**src/rtl/out_port_fifo.sv**
```systemverilog
// Output FIFO behind the processor Out_Port: captures OUT writes and drains them over valid/ready.
// Optional macro OUT_PORT_FIFO_DROP_CNT_EN adds a saturating 8-bit count of dropped writes.
module out_port_fifo #(
    parameter  int DATA_W = 16,
    parameter  int DEPTH  = 8,
    localparam int AW     = $clog2(DEPTH)
) (
    input  logic              clk,
    input  logic              reset,
    input  logic              out_wr,
    input  logic [DATA_W-1:0] out_data,
    output logic              dev_valid,
    output logic [DATA_W-1:0] dev_data,
    input  logic              dev_ready,
    output logic              full,
    output logic              empty,
    output logic [AW:0]       count,
    output logic              overflow,
    input  logic              clr_ovf
`ifdef OUT_PORT_FIFO_DROP_CNT_EN
    ,
    output logic [7:0]        drop_cnt
`endif
);

    localparam int CW = AW + 1;

    logic [DATA_W-1:0] mem [DEPTH];
    logic [AW-1:0]     wr_ptr;
    logic [AW-1:0]     rd_ptr;
    logic [AW-1:0]     rd_ptr_nxt;
    logic [AW:0]       count_nxt;
    logic [DATA_W-1:0] head_nxt;
    logic              pop;
    logic              push;
    logic              drop;

    assign full  = (count == CW'(DEPTH));
    assign empty = (count == '0);

    // NOTE: every variable gets a default at the top of always_comb so no path leaves it unassigned (no latch).
    always_comb begin
        pop        = dev_valid & dev_ready;
        push       = out_wr & (~full | pop);
        drop       = out_wr & full & ~pop;
        rd_ptr_nxt = rd_ptr + AW'(pop);
        count_nxt  = count + CW'(push) - CW'(pop);
        head_nxt   = dev_data;
        // The next head is either already stored, or is the word being written into a FIFO that empties now.
        if (count_nxt != '0) begin
            if (push && (count == CW'(pop)))
                head_nxt = out_data;
            else
                head_nxt = mem[rd_ptr_nxt];
        end
    end

    // NOTE: the storage array has no reset; valid entries are tracked by the pointers and count alone.
    always_ff @(posedge clk) begin
        if (push)
            mem[wr_ptr] <= out_data;
    end

    // NOTE: sequential state uses non-blocking assignments so all flops see pre-edge values.
    always_ff @(posedge clk or negedge reset) begin
        if (!reset) begin
            wr_ptr    <= '0;
            rd_ptr    <= '0;
            count     <= '0;
            dev_valid <= 1'b0;
            dev_data  <= '0;
            overflow  <= 1'b0;
        end else begin
            if (push)
                wr_ptr <= wr_ptr + AW'(1);
            rd_ptr    <= rd_ptr_nxt;
            count     <= count_nxt;
            dev_valid <= (count_nxt != '0);
            dev_data  <= head_nxt;
            if (drop)
                overflow <= 1'b1;
            else if (clr_ovf)
                overflow <= 1'b0;
        end
    end

`ifdef OUT_PORT_FIFO_DROP_CNT_EN
    // A drop coinciding with a clear restarts the count at one rather than losing the new event.
    always_ff @(posedge clk or negedge reset) begin
        if (!reset) begin
            drop_cnt <= 8'h00;
        end else if (drop) begin
            if (clr_ovf)
                drop_cnt <= 8'h01;
            else if (drop_cnt != 8'hFF)
                drop_cnt <= drop_cnt + 8'h01;
        end else if (clr_ovf) begin
            drop_cnt <= 8'h00;
        end
    end
`endif

endmodule

```
**config.mk**
```make
export PLATFORM = ihp-sg13g2
export DESIGN_NAME = out_port_fifo
export DESIGN_NICKNAME = d
export VERILOG_FILES = /design/src/rtl/out_port_fifo.sv
export SDC_FILE = /design/constraint.sdc
export NUM_CORES = 1
export LEC_CHECK = 0
export BUFFER_PORTS_ARGS = -buffer_cell sg13g2_buf_2
export CAP_MARGIN = 5
export CORE_MARGIN = 20
export CORE_UTILIZATION = 30
export CTS_CLUSTER_DIAMETER = 50
export DETAILED_ROUTE_END_ITERATION = 10
export PLACE_DENSITY = 0.49
export SLEW_MARGIN = 20
export SYNTH_ARGS = -nofsm -noshare
export SYNTH_HDL_FRONTEND = slang
export SYNTH_SLANG_ARGS = --single-unit
```
**constraint.sdc**
```tcl
create_clock -name clk -period 3.8 [get_ports clk]
set_input_delay 0.38 -clock clk [delete_from_list [all_inputs] [get_ports clk]]
set_output_delay 0.38 -clock clk [all_outputs]
set_load 0.03 [all_outputs]
```
# Word-level counts from Yosys, hierarchy flattened
# Memories as Yosys holds them, arrays and structs flattened.
# Cells that the tools add are included.
# Widths: inputs -> output; s select.
[classes] n_bitwise=7 n_eq_ne=2 n_addsub=4 mux=5 reduce_logical=4
[op_table] operator="$mux 16" count=1
[op_table] operator="$add 4x1->4" count=1
[op_table] operator="$and 1x1->1" count=4
[op_table] operator="$eq 4x1->1" count=1
[op_table] operator="$eq 4x4->1 const B" count=1
[op_table] operator="$logic_not 4->1" count=1
[op_table] operator="$mux 1" count=4
[op_table] operator="$reduce_bool 4->1" count=1
[op_table] operator="$sub 4x1->4" count=1
[op_table] operator="$add 3x1->3" count=1
[op_table] operator="$add 3x1->3 const B" count=1
[op_table] operator="$not 1->1" count=2
[op_table] operator="$reduce_bool 2->1" count=1
[op_table] operator="$logic_and 1x1->1" count=1
[op_table] operator="$or 1x1->1" count=1
[totals] mem_bits_rw=128 mem_count=1 reg_bits=28
[memory_table] memory="mem" depth=8 word_bits=16 rd=1 rd_clocked_by_memory_dff=0 wr=1 line="28" text="logic [DATA_W-1:0] mem [DEPTH];"

# Depth between registers and ports, before layout
# Gate-level depths: netlist of the first run.
[depth] word_depth=7 ltp_mapped=10 ltp_nobuf=6

# Worst setup path after synthesis of the first run
# No wires, ideal clock.
[synth_path] path_kind="register to register" startpoint="register count[1]" endpoint="register dev_data[3]" stages_incl_launch_ff=10 path_buffers=3 setup_ns=0.128 synth_period_minus_slack_ns=1.612 setup_slack_ns=2.188 t_arrival_ns=1.484 path_cell_list="dfrbpq_1 -> buf_16 -> nor4_1 -> nand3_1 -> o21ai_1 -> a21o_1 -> buf_4 -> buf_8 -> a21oi_1 -> a22oi_1"
[synth_between] elab_chain_len=7 word_cells_on_any_way=10 cone_classes="add/sub: 2; eq/ne: 2; mux: 1; bitwise: 3; reduce/logical: 2"
[synth_lines] item="start, declared" line="17" text="output logic [AW:0] count,"
[synth_lines] item="start signal, assigned" line="77" text="count <= count_nxt;"
[synth_lines] item="$eq 4x4->1" line="38" text="assign full = (count == CW'(DEPTH));"
[synth_lines] item="$not 1->1" line="44" text="push = out_wr & (~full | pop);"
[synth_lines] item="$or 1x1->1" line="44"
[synth_lines] item="$and 1x1->1" line="44"
[synth_lines] item="$add 4x1->4" line="47" text="count_nxt = count + CW'(push) - CW'(pop);"
[synth_lines] item="$sub 4x1->4" line="47"
[synth_lines] item="$reduce_bool 4->1" line="50" text="if (count_nxt != '0) begin"
[synth_lines] item="end signal, assigned" line="79" text="dev_data <= head_nxt;"
[synth_lines] item="end, declared" line="13" text="output logic [DATA_W-1:0] dev_data,"
# Parallel ways exist; a longest one is shown, timed or not.
# A chain may end at the register's enable or synchronous reset.

# Final worst setup path of the first run
[layout_path] startpoint="register count[2]" endpoint="memory mem[7][13]"
[layout_between] elab_chain_len=6
[layout_lines] item="$eq 4x4->1" line="38"
[layout_lines] item="$not 1->1" line="44"
[layout_lines] item="$or 1x1->1" line="44"
[layout_lines] item="$and 1x1->1" line="44"
[layout_lines] item="$mux 1" line="60" text="if (push)"
[layout_lines] item="$mux 1 (not written as such)" line="61" text="mem[wr_ptr] <= out_data;"
[layout_lines] item="end, declared" line="28"
# Every way passes these cells.

==> metrics.md, run 1 <==
| Metric | Value |
|---|---|
| Most frequent cells in the layout | 156 x mux2_1, 156 x dfrbpq_1, 128 x tiehi |
| GRT Total Usage | 5.99% |
| Switching Share | 25.8% |
| Chip height | 264 um |
| Critical path class | reg -> reg |
| TritonCTS Buffers | 49 |
| First-pass GRT wire length | between 40000 and 50000 um |
| Final setup fails | 0 |
| Post-CTS Setup Inserts | 0 |
| GPL Wtd Cong | 0.470 |
| Starting Density | 30.6% |
| Tapcells | 0 |
| Critical path required time | 4.05 ns |
| Power Total | 0.00784 W |
| Slew @ Worst Pin | just under 0.6 ns |
| GR peak layer | Metal2 |
| # resized after CTS | 0 |
| Status | complete, but fails checks |
| Nets | 1004 |
| Grt total ovfl | 0 |
| Seq pwr share | around 47% |
| Yosys cell types | 32 |
| Critical Path AT | 2.21 ns |
| Ranking of synthesized cells by area | dfrbpq_1 51%, mux2_1 19%, nor2b_1 3.9%, a21oi_1 3.8%, buf_8 3.0% |
| R2r worst-path depth | 7 |
| Clock sink total | 156 |
| RSZ-0062 raised after global routing | no |
| Ports | between 40 and 50 |
| Clk root buf | buf_8 |
| P_int | 0.00582 W |
| Flops & latches, synth | 156 |
| Metal4 Track Usage GR | 0.106% |
| Yosys top cell by area | dfrbpq_1 |
| Total of max-cap violations | 0 |
| Pins over their fanout limit | 1 |
| CTS tree | built |
| Class of the worst hold path | in -> reg |
| Synth Flop Type | dfrbpq_1 |
| Layout area overhead | 15.9% |
| Clock slew at reported path FFs | 0.03 ns |
| Clock share of power | 23.2% |
| Remaining antenna violation count | 0 |
| Metal3 WL | 15100 um |
| Register area share after synthesis | 51.0% |
| Metal2 Use GR | 13.6% |
| Avg Cell Area, Syn | 20.0 um2 |
| CP max stage cell | nand3_1 |
| Final Util | a little over a third |
| Hold-fix buffers, CTS | 0 |
| Metal2 wire length | between 15000 and 20000 um |
| Slew HR | 76.3% |
| Number of global-route vias before repair | 6284 |
| WHS | 0.194 ns |
| Crit path to | mem[7][13] |
| PD cells | 451 nW/um2 |
| Total Wirelength | 30700 um |
| Fin. max-slew vios | 0 |
| Synth top area share | 51.0% |
| LEAKAGE | 2070 nW |
| DP HPWL | 22500 um |
| H-tree depth | 5 |
| Clk buf depth | 3 |
| Reg2reg end | mem[7][13] |
| Net Sw Power | a little over 0.002 W |
| Comb power frac | roughly 29% |
| Drc violations | 0 |
| Vias per cell | 5.90 |
| DR iter-0 viols | about 250 |
| Largest net degree at the start of global routing | 17 |
| Worst setup EP type | register |
| Warnings from Yosys | 1 |
| Max FO, Critical Path | 8 |
| Skew-Pair Late Insertion Delay | slightly below 0.4 ns |
| Worst setup SP type | register |
| GR Util Metal3 | 10.6% |
| R2R Setup Slk | between 1.5 and 2 ns |
| Final hold viol count | 0 |
| Clock Skew | 0.0232 ns |
| Number of port buffers | 44 |
| Routed WL per cell | 31.2 um |
| Worst Setup SP | count[2] |
| Setup TNS | 0 ns |
| Antenna fix cells | 0 |
| Via count | 5809 |
| Mapped Cells | 751 |
| WL Metal4 | 484 um |
| Final Critical Period | 1.96 ns |
| Core area | 48900 um2 |
| Max incr delay on CP | 0.50 ns |
| Initial antenna violation count | 0 |
| Share of layout cells above drive strength 1 | approximately a tenth |
| Peak supply drop | 0.00592 V |
| Crit-path cells | nor3_2, nand3_1, and3_1, nand3_1, buf_1, buf_1, mux2_1 |
| RR Startpoint | count[2] |
| Row count | 58 |
| Maximum clock rate | roughly 510 MHz |
| Final period utilization | between 50% and 60% |
| Router iterations before antenna repair | 4 |
| Cell Area, Synth | roughly 15000 um2 |
| Die width | around 260 um |
| Die area | 69400 um2 |
| Failing checks | max-fanout violations |
## worst min path at each step
stage           startpoint           to  slack, ns  cells after the start
3_5_place_dp   dev_data[5]  dev_data[5]       0.29                      2
6_report           clr_ovf     overflow       0.19                      3
3_3_place_gp   dev_data[4]  dev_data[4]       0.29                      2
5_1_grt        out_data[8]    mem[7][8]       0.13                      2
4_1_cts            clr_ovf     overflow       0.18                      3
2_1_floorplan    wr_ptr[0]    wr_ptr[0]       0.28                      1
## stage by stage
stage / setup slack [ns] / area, um2 / instances
after floorplan: 2.19 / 15900 / 878
after global placement: 1.67 / 15800 / 932
after detailed placement: 1.63 / 15800 / 932
after CTS: 1.82 / 17400 / 985
after global routing: 1.60 / 17400 / 985
final: 1.84 / 17400 / 985
## worst max-delay path, delay by kind of cell (launching register included)
family	cells	cell delay, ns
DFF	1	0.27
muxes	1	0.16
and+or+nand+nor	4	0.92
buffers and inverters	2	0.48
## power by group through the flow
stage                     clock network, W  logic (W)  registers [W]
final                              0.00182    0.00230        0.00372
after global routing               0.00192    0.00254        0.00380
after CTS                          0.00184    0.00232        0.00374
after detailed placement                 0    0.00231        0.00375
after global placement                   0    0.00230        0.00375
after floorplan                          0    0.00188        0.00369
## routing by layer
metal,part of all wire (%),vias up
Metal5,0.059,-
Metal4,1.6,4
Metal3,49,65
Metal2,49,2654
Metal1,-,3086
## Yosys cell counts (11+ instances only)
master	count
nor2b_1	65
o21ai_1	20
buf_4	11
a22oi_1	32
dfrbpq_1	156
buf_2	16
nand3_1	20
mux2_1	156
a21o_1	16
buf_1	28
a21oi_1	62
buf_8	19
inv_1	19
nor4_1	15
nor2_1	46
nand2_1	12
## registers in the layout, indices dropped and copies added, names as in the netlist
name	count
mem	128
dev_data	16
count	4
rd_ptr	3
wr_ptr	3
dev_valid	1
overflow	1
## cell type report
class                   instances  area [um2]
repair buffers                131        1030
fillers                      3126       31600
tie cells                     128         929
inverters                      19         103
flip-flops and latches        156        7640
clock buffers                  49        1500
multi-input cells             498        6140
clock inverters                 4        21.8
## kinds of logic after synthesis
logic type	Yosys count	share of synthesized area (%)
and+or+nand+nor	193	11.5
muxes	157	19.1
DFF	156	51.0
AOI/OAI and AO/OA	139	9.51
buffers and inverters	96	7.98
xor gates and xnor gates	9	0.872
other	1	0.0484
Power figures use the tool's default switching activity.
==> run 2: changes to the inputs <==
--- a/config.mk
+++ b/config.mk
@@ -11,7 +11,7 @@
 export CORE_UTILIZATION = 30
 export CTS_CLUSTER_DIAMETER = 50
 export DETAILED_ROUTE_END_ITERATION = 10
-export PLACE_DENSITY = 0.49
+export PLACE_DENSITY = 0.5
 export SLEW_MARGIN = 20
 export SYNTH_ARGS = -nofsm -noshare
 export SYNTH_HDL_FRONTEND = slang
==> constraint.sdc (replaced) <==
create_clock -name clk -period 1.79 [get_ports clk]
set_input_delay 0.179 -clock clk [delete_from_list [all_inputs] [get_ports clk]]
set_output_delay 0.179 -clock clk [all_outputs]
set_load 0.03 [all_outputs]
==> metrics.md, run 2 (synthesized netlist as in run 1, its figures left out) <==
| Metric | Value |
|---|---|
| Layout area overhead | 19.0% (was 15.9%) |
| Critical Path AT | 1.85 ns (was 2.21 ns) |
| Grt total ovfl | 0 (unchanged) |
| Largest net degree at the start of global routing | 17 (unchanged) |
| Drc violations | 0 (unchanged) |
| Final Util | 36.4% (was 35.5%) |
| Routed WL per cell | 29.8 um (was 31.2 um) |
| Reg with most FFs | mem (unchanged) |
| Max FO, Critical Path | 8 (unchanged) |
| Router iterations before antenna repair | 4 (unchanged) |
| Max reg flops | 128 (unchanged) |
| Total of max-cap violations | 0 (unchanged) |
| Worst setup SP type | register (unchanged) |
| Max incr delay on CP | 0.25 ns (was 0.50 ns) |
| DP HPWL | 22300 um (was 22500 um) |
| Top Registers | mem (128), dev_data (16), count (4) (unchanged) |
| Fin. max-slew vios | 0 (unchanged) |
| Pins over their fanout limit | 1 (unchanged) |
| Clock sink total | 156 (unchanged) |
| Clock share of power | 22.9% (was 23.2%) |
| Starting Density | 30.6% (unchanged) |
| Tapcells | 0 (unchanged) |
| Area after DPL | 16100 um2 (was 15800 um2) |
| Critical path required time | 2.03 ns (was 4.05 ns) |
| Clock slew at reported path FFs | 0.03 ns (about the same) |
| H-tree depth | 5 (unchanged) |
| Clk buf depth | 3 (unchanged) |
| Nets | 1031 (was 1004) |
| Worst setup EP type | register (unchanged) |
| Skew-Pair Late Insertion Delay | 0.37 ns (was 0.39 ns) |
| First-pass GRT wire length | 45500 um (was 46000 um) |
| Setup TNS | 0 ns (unchanged) |
| Remaining antenna violation count | 0 (unchanged) |
| Status | complete, but fails checks (unchanged) |
| LEAKAGE | 2050 nW (was 2070 nW) |
| Final period utilization | 90.1% (was 51.5%) |
| Via count | 5932 (was 5809) |
| Die area | 69400 um2 (unchanged) |
| Row count | 58 (unchanged) |
| Critical path class | reg -> reg (unchanged) |
| Fin area | 17800 um2 (was 17400 um2) |
| GPL Wtd Cong | 0.472 (was 0.470) |
| TritonCTS Buffers | 49 (unchanged) |
| Slew HR | 76.4% (was 76.3%) |
| Slew @ Worst Pin | 0.592 ns (was 0.595 ns) |
| P_int | 0.0125 W (was 0.00582 W) |
| Antenna fix cells | 0 (unchanged) |
| CP max stage cell | nor4_1 (was nand3_1) |
| Die width | 264 um (unchanged) |
| Maximum clock rate | 620 MHz (was 511 MHz) |
| Most frequent CP cell | buf_2 |
| PD cells | 943 nW/um2 (was 451 nW/um2) |
| Number of global-route vias before repair | 6339 (was 6284) |
| Final cell count without fillers | 1012 (was 985) |
| Placed insts | 949 (was 932) |
| Clock Skew | 0.00527 ns (was 0.0232 ns) |
| RSZ-0062 raised after global routing | no (unchanged) |
| Clk root buf | buf_8 (unchanged) |
| Core area | 48900 um2 (unchanged) |
| Peak supply drop | 0.00925 V (was 0.00592 V) |
| Net Sw Power | 0.00431 W (was 0.00202 W) |
| Vias per cell | 5.86 (was 5.90) |
| Ports | 45 (unchanged) |
| Switching Share | 25.6% (was 25.8%) |
| Initial antenna violation count | 0 (unchanged) |
| GRT Total Usage | 5.85% (was 5.99%) |
| Pre-CTS WS | 0.153 ns (was 1.63 ns) |
| CTS tree | built (unchanged) |
| Class of the worst hold path | in -> reg (unchanged) |
| Crit-path cells | buf_1, nor4_1, nand3_1, o21ai_1, a21o_1, buf_2, buf_2, a21oi_1, a22oi_1 (was nor3_2, nand3_1, and3_1, nand3_1, buf_1, buf_1, mux2_1) |
| Seq pwr share | 46.9% (was 47.4%) |
| Final setup fails | 0 (unchanged) |
| Failing checks | max-fanout violations (unchanged) |
| CP top delay family | buffers and inverters (was simple AND/OR/NAND/NOR gates) |
| Chip height | 264 um (unchanged) |
| Final hold viol count | 0 (unchanged) |
| Total Wirelength | 30200 um (was 30700 um) |
| DR iter-0 viols | 238 (was 246) |
| Share of layout cells above drive strength 1 | 12.0% (was 10.3%) |
| Worst setup margin | 0.177 ns (was 1.84 ns) |
| Comb power frac | 30.1% (was 29.4%) |
| Final Critical Period | 1.61 ns (was 1.96 ns) |
| Most frequent cells in the layout | 156 x mux2_1, 156 x dfrbpq_1, 128 x tiehi (unchanged) |
| Worst path bufs/invs | 3 (was 2) |
| Number of port buffers | 44 (unchanged) |
[run 2: worst register-to-register path: cells and delay by family (launching register included)]
| family | cells | stage delay, ns |
|---|---|---|
| AOI/OAI and AO/OA | 4 | 0.43 |
| and+or+nand+nor | 2 | 0.39 |
| buffers and inverters | 3 | 0.49 |
| DFF | 1 | 0.18 |
[run 2: layer usage]
layer | track usage [%] | wire length, um | up-vias
Metal1 | - | - | 3151
Metal2 | 13.4 | 15000 | 2697
Metal3 | 10.2 | 14600 | 82
Metal4 | 0 | 457 | 2
Metal5 | 0 | 13 | -
[run 2: through the flow]
step	hold WS, ns	power, W
after detailed placement	0.290	0.0130
after global routing	0.00507	0.0177
after floorplan	0.276	0.0118
after CTS	0.00425	0.0170
final	0.0232	0.0168
after global placement	0.291	0.0130
[run 2: area by class of cell]
type | instances | area, um2
clock buffer | 49 | 1500
clock inverter | 4 | 21.8
fill | 3104 | 31100
inverter | 19 | 103
multi-input combinational | 498 | 6140
sequential | 156 | 7640
tie | 128 | 929
timing repair buffer | 158 | 1490
[run 2: power groups by stage]
stage               clock network [W]  registers, W  logic, W
floorplan                           0       0.00783   0.00399
global placement                    0       0.00796   0.00504
detailed placement                  0       0.00795   0.00509
CTS                           0.00391       0.00792   0.00512
global route                  0.00407       0.00807   0.00560
finish                        0.00386       0.00789   0.00507
[run 2: worst paths after layout]
| check | startpoint | end | slack [ns] | cells past startpoint |
|---|---|---|---|---|
| max | count[1] | dev_data[13] | 0.18 | 9 |
| min | out_data[3] | mem[3][3] | 0.02 | 2 |
| max reg2reg | count[1] | dev_data[13] | 0.18 | 9 |
| min reg2reg | overflow | overflow | 0.30 | 2 |
| max in group asynchronous | reset | dev_data[0] | 1.36 | 2 |
| min in group asynchronous | reset | wr_ptr[2] | 0.08 | 1 |
[run 2: what timing repair did]
| item | in CTS | in global routing |
|---|---|---|
| setup buffers | 0 | 0 |
| hold buffers | 10 | 0 |
| resized for setup | 0 | 0 |
| endpoints found under the hold margin | 10 | 0 |
==> run 3: changes to the inputs <==
--- a/config.mk
+++ b/config.mk
@@ -8,10 +8,10 @@
 export BUFFER_PORTS_ARGS = -buffer_cell sg13g2_buf_2
 export CAP_MARGIN = 5
 export CORE_MARGIN = 20
-export CORE_UTILIZATION = 30
+export CORE_UTILIZATION = 42
 export CTS_CLUSTER_DIAMETER = 50
 export DETAILED_ROUTE_END_ITERATION = 10
-export PLACE_DENSITY = 0.5
+export PLACE_DENSITY = 0.63
 export SLEW_MARGIN = 20
 export SYNTH_ARGS = -nofsm -noshare
 export SYNTH_HDL_FRONTEND = slang
==> constraint.sdc (replaced) <==
create_clock -name clk -period 1.7 [get_ports clk]
set_input_delay 0.17 -clock clk [delete_from_list [all_inputs] [get_ports clk]]
set_output_delay 0.17 -clock clk [all_outputs]
set_load 0.03 [all_outputs]
==> metrics.md, run 3 (synthesized netlist as in run 1, its figures left out) <==
| Metric | Value |
|---|---|
| Status | complete, but fails checks (unchanged) |
| Failing checks | max-fanout violations (unchanged) |
| Slew @ Worst Pin | 0.400 ns (was 0.592 ns) |
| CTS tree | built (unchanged) |
| Number of port buffers | 44 (unchanged) |
| Core area | 34900 um2 (was 48900 um2) |
| Skew-Pair Late Insertion Delay | 0.39 ns (was 0.37 ns) |
| Clk buf depth | 3 (unchanged) |
| Ports | 45 (unchanged) |
| Worst setup EP type | register (unchanged) |
| DR iter-0 viols | 298 (was 238) |
| Peak supply drop | 0.0143 V (was 0.00925 V) |
| H-tree depth | 5 (unchanged) |
| Chip height | 229 um (was 264 um) |
| Worst setup SP type | register (unchanged) |
| Pre-CTS WS | 0.209 ns (was 0.153 ns) |
| Final setup fails | 0 (unchanged) |
| DP HPWL | 20900 um (was 22300 um) |
| GPL Wtd Cong | 0.475 (was 0.472) |
| Most frequent cells in the layout | 156 x mux2_1, 156 x dfrbpq_1, 128 x tiehi (unchanged) |
| Row count | 49 (was 58) |
| PD cells | 991 nW/um2 (was 943 nW/um2) |
| Clock sink total | 156 (unchanged) |
| Critical path class | reg -> reg (unchanged) |
| Multi-input logic area | 6140 um2 (unchanged) |
| Critical Path AT | 1.72 ns (was 1.85 ns) |
| Die width | 229 um (was 264 um) |
| Final hold viol count | 0 (unchanged) |
| Die area | 52400 um2 (was 69400 um2) |
| CP max stage cell | a21o_1 (was nor4_1) |
| Vias per cell | 5.83 (was 5.86) |
| CP top delay family | buffers and inverters (unchanged) |
| WL Metal4 | 518 um (was 457 um) |
| Worst path bufs/invs | 3 (unchanged) |
| Metal3 WL | 13400 um (was 14600 um) |
| Final Critical Period | 1.48 ns (was 1.61 ns) |
| Maximum clock rate | 677 MHz (was 620 MHz) |
| Antenna fix cells | 0 (unchanged) |
| Nets | 1034 (was 1031) |
| Largest net degree at the start of global routing | 17 (unchanged) |
| Clock Skew | 0.0216 ns (was 0.00527 ns) |
| LEAKAGE | 1190 nW (was 2050 nW) |
| Total Wirelength | 28400 um (was 30200 um) |
| Starting Density | 42.9% (was 30.6%) |
| First-pass GRT wire length | 43900 um (was 45500 um) |
| Remaining antenna violation count | 0 (unchanged) |
| Critical path required time | 1.94 ns (was 2.03 ns) |
| Final period utilization | 86.9% (was 90.1%) |
| Via count | 5914 (was 5932) |
| Drc violations | 0 (unchanged) |
| Metal2 wire length | 14500 um (was 15000 um) |
| Max FO, Critical Path | 8 (unchanged) |
| TritonCTS Buffers | 49 (unchanged) |
| RSZ-0062 raised after global routing | no (unchanged) |
| GRT Total Usage | 7.44% (was 5.85%) |
| Top layer in use | Metal4 (was Metal5) |
| Clock slew at reported path FFs | 0.03 ns (about the same) |
| Fin. max-slew vios | 0 (unchanged) |
| Share of layout cells above drive strength 1 | 11.6% (was 12.0%) |
| Clk root buf | buf_8 (unchanged) |
| Initial antenna violation count | 0 (unchanged) |
| Slew HR | 84.0% (was 76.4%) |
| Tapcells | 0 (unchanged) |
| FILL cells | 1955 (was 3104) |
| Pins over their fanout limit | 1 (unchanged) |
| Crit-path cells | and2_1, buf_2, nand3_1, o21ai_1, a21o_1, buf_4, buf_8, a21oi_1, a22oi_1 (was buf_1, nor4_1, nand3_1, o21ai_1, a21o_1, buf_2, buf_2, a21oi_1, a22oi_1) |
| Max reg flops | 128 (unchanged) |
| Setup TNS | 0 ns (unchanged) |
| Number of global-route vias before repair | 6415 (was 6339) |
| Layout area overhead | 18.6% (was 19.0%) |
| Router iterations before antenna repair | 4 (unchanged) |
| Routed WL per cell | 27.9 um (was 29.8 um) |
| Reg with most FFs | mem (unchanged) |
| Total of max-cap violations | 0 (unchanged) |
| Sequential Area | 7640 um2 (unchanged) |
| Grt total ovfl | 0 (unchanged) |
| Top Registers | mem (128), dev_data (16), count (4) (unchanged) |
| Worst setup margin | 0.223 ns (was 0.177 ns) |
| Max incr delay on CP | 0.22 ns (was 0.25 ns) |
| Class of the worst hold path | in -> reg (unchanged) |
[run 3: what timing repair did]
item                                   in CTS  in global routing
hold buffers                                9                  3
endpoints found under the hold margin      15                  8
gates resized for setup                     0                  0
setup buffers                               0                  0
[run 3: final cells by class]
cell class                      count  share of cell area (%)
Sequential cell                   156                    43.0
Multi-Input combinational cell    498                    34.6
Clock buffer                       49                    8.46
Timing Repair Buffer              161                    8.06
Tie cell                          128                    5.23
Inverter                           19                   0.582
Clock inverter                      4                   0.122
[run 3: path summary, 6_finish.rpt]
check / slack (ns) / end / from / cells past startpoint
max in group asynchronous: 1.32 / count[0] / reset / 2
worst max-delay path: 0.22 / dev_data[12] / dev_valid / 9
worst min register to register: 0.29 / overflow / overflow / 2
min in group asynchronous: 0.08 / dev_data[13] / reset / 1
worst max register to register: 0.22 / dev_data[12] / dev_valid / 9
worst min-delay path: 0.02 / mem[7][10] / out_data[10] / 2
[run 3: stage by stage]
step	power [W]	hold WS [ns]	util, %	instance area [um2]	cells
finish	0.0176	0.0211	50.9	17800	1015
global route	0.0185	0.00246	50.9	17800	1015
CTS	0.0177	0.000800	50.7	17700	1012
detailed placement	0.0136	0.288	46.0	16100	950
global placement	0.0135	0.294	46.0	16100	950
floorplan	0.0125	0.267	-	15900	878
[run 3: report_power, final]
part	internal [W]	total, W	switching (W)
Combinational	0.00277	0.00523	0.00246
Clock	0.00280	0.00406	0.00126
Sequential	0.00755	0.00832	0.000776
Total	0.0131	0.0176	0.00449
[run 3: layer usage]
layer   vias up  global-route usage, %
Metal1     3154                      -
Metal2     2656                   17.7
Metal3      104                   12.6
Metal4        0                      0
Metal5        -                      0
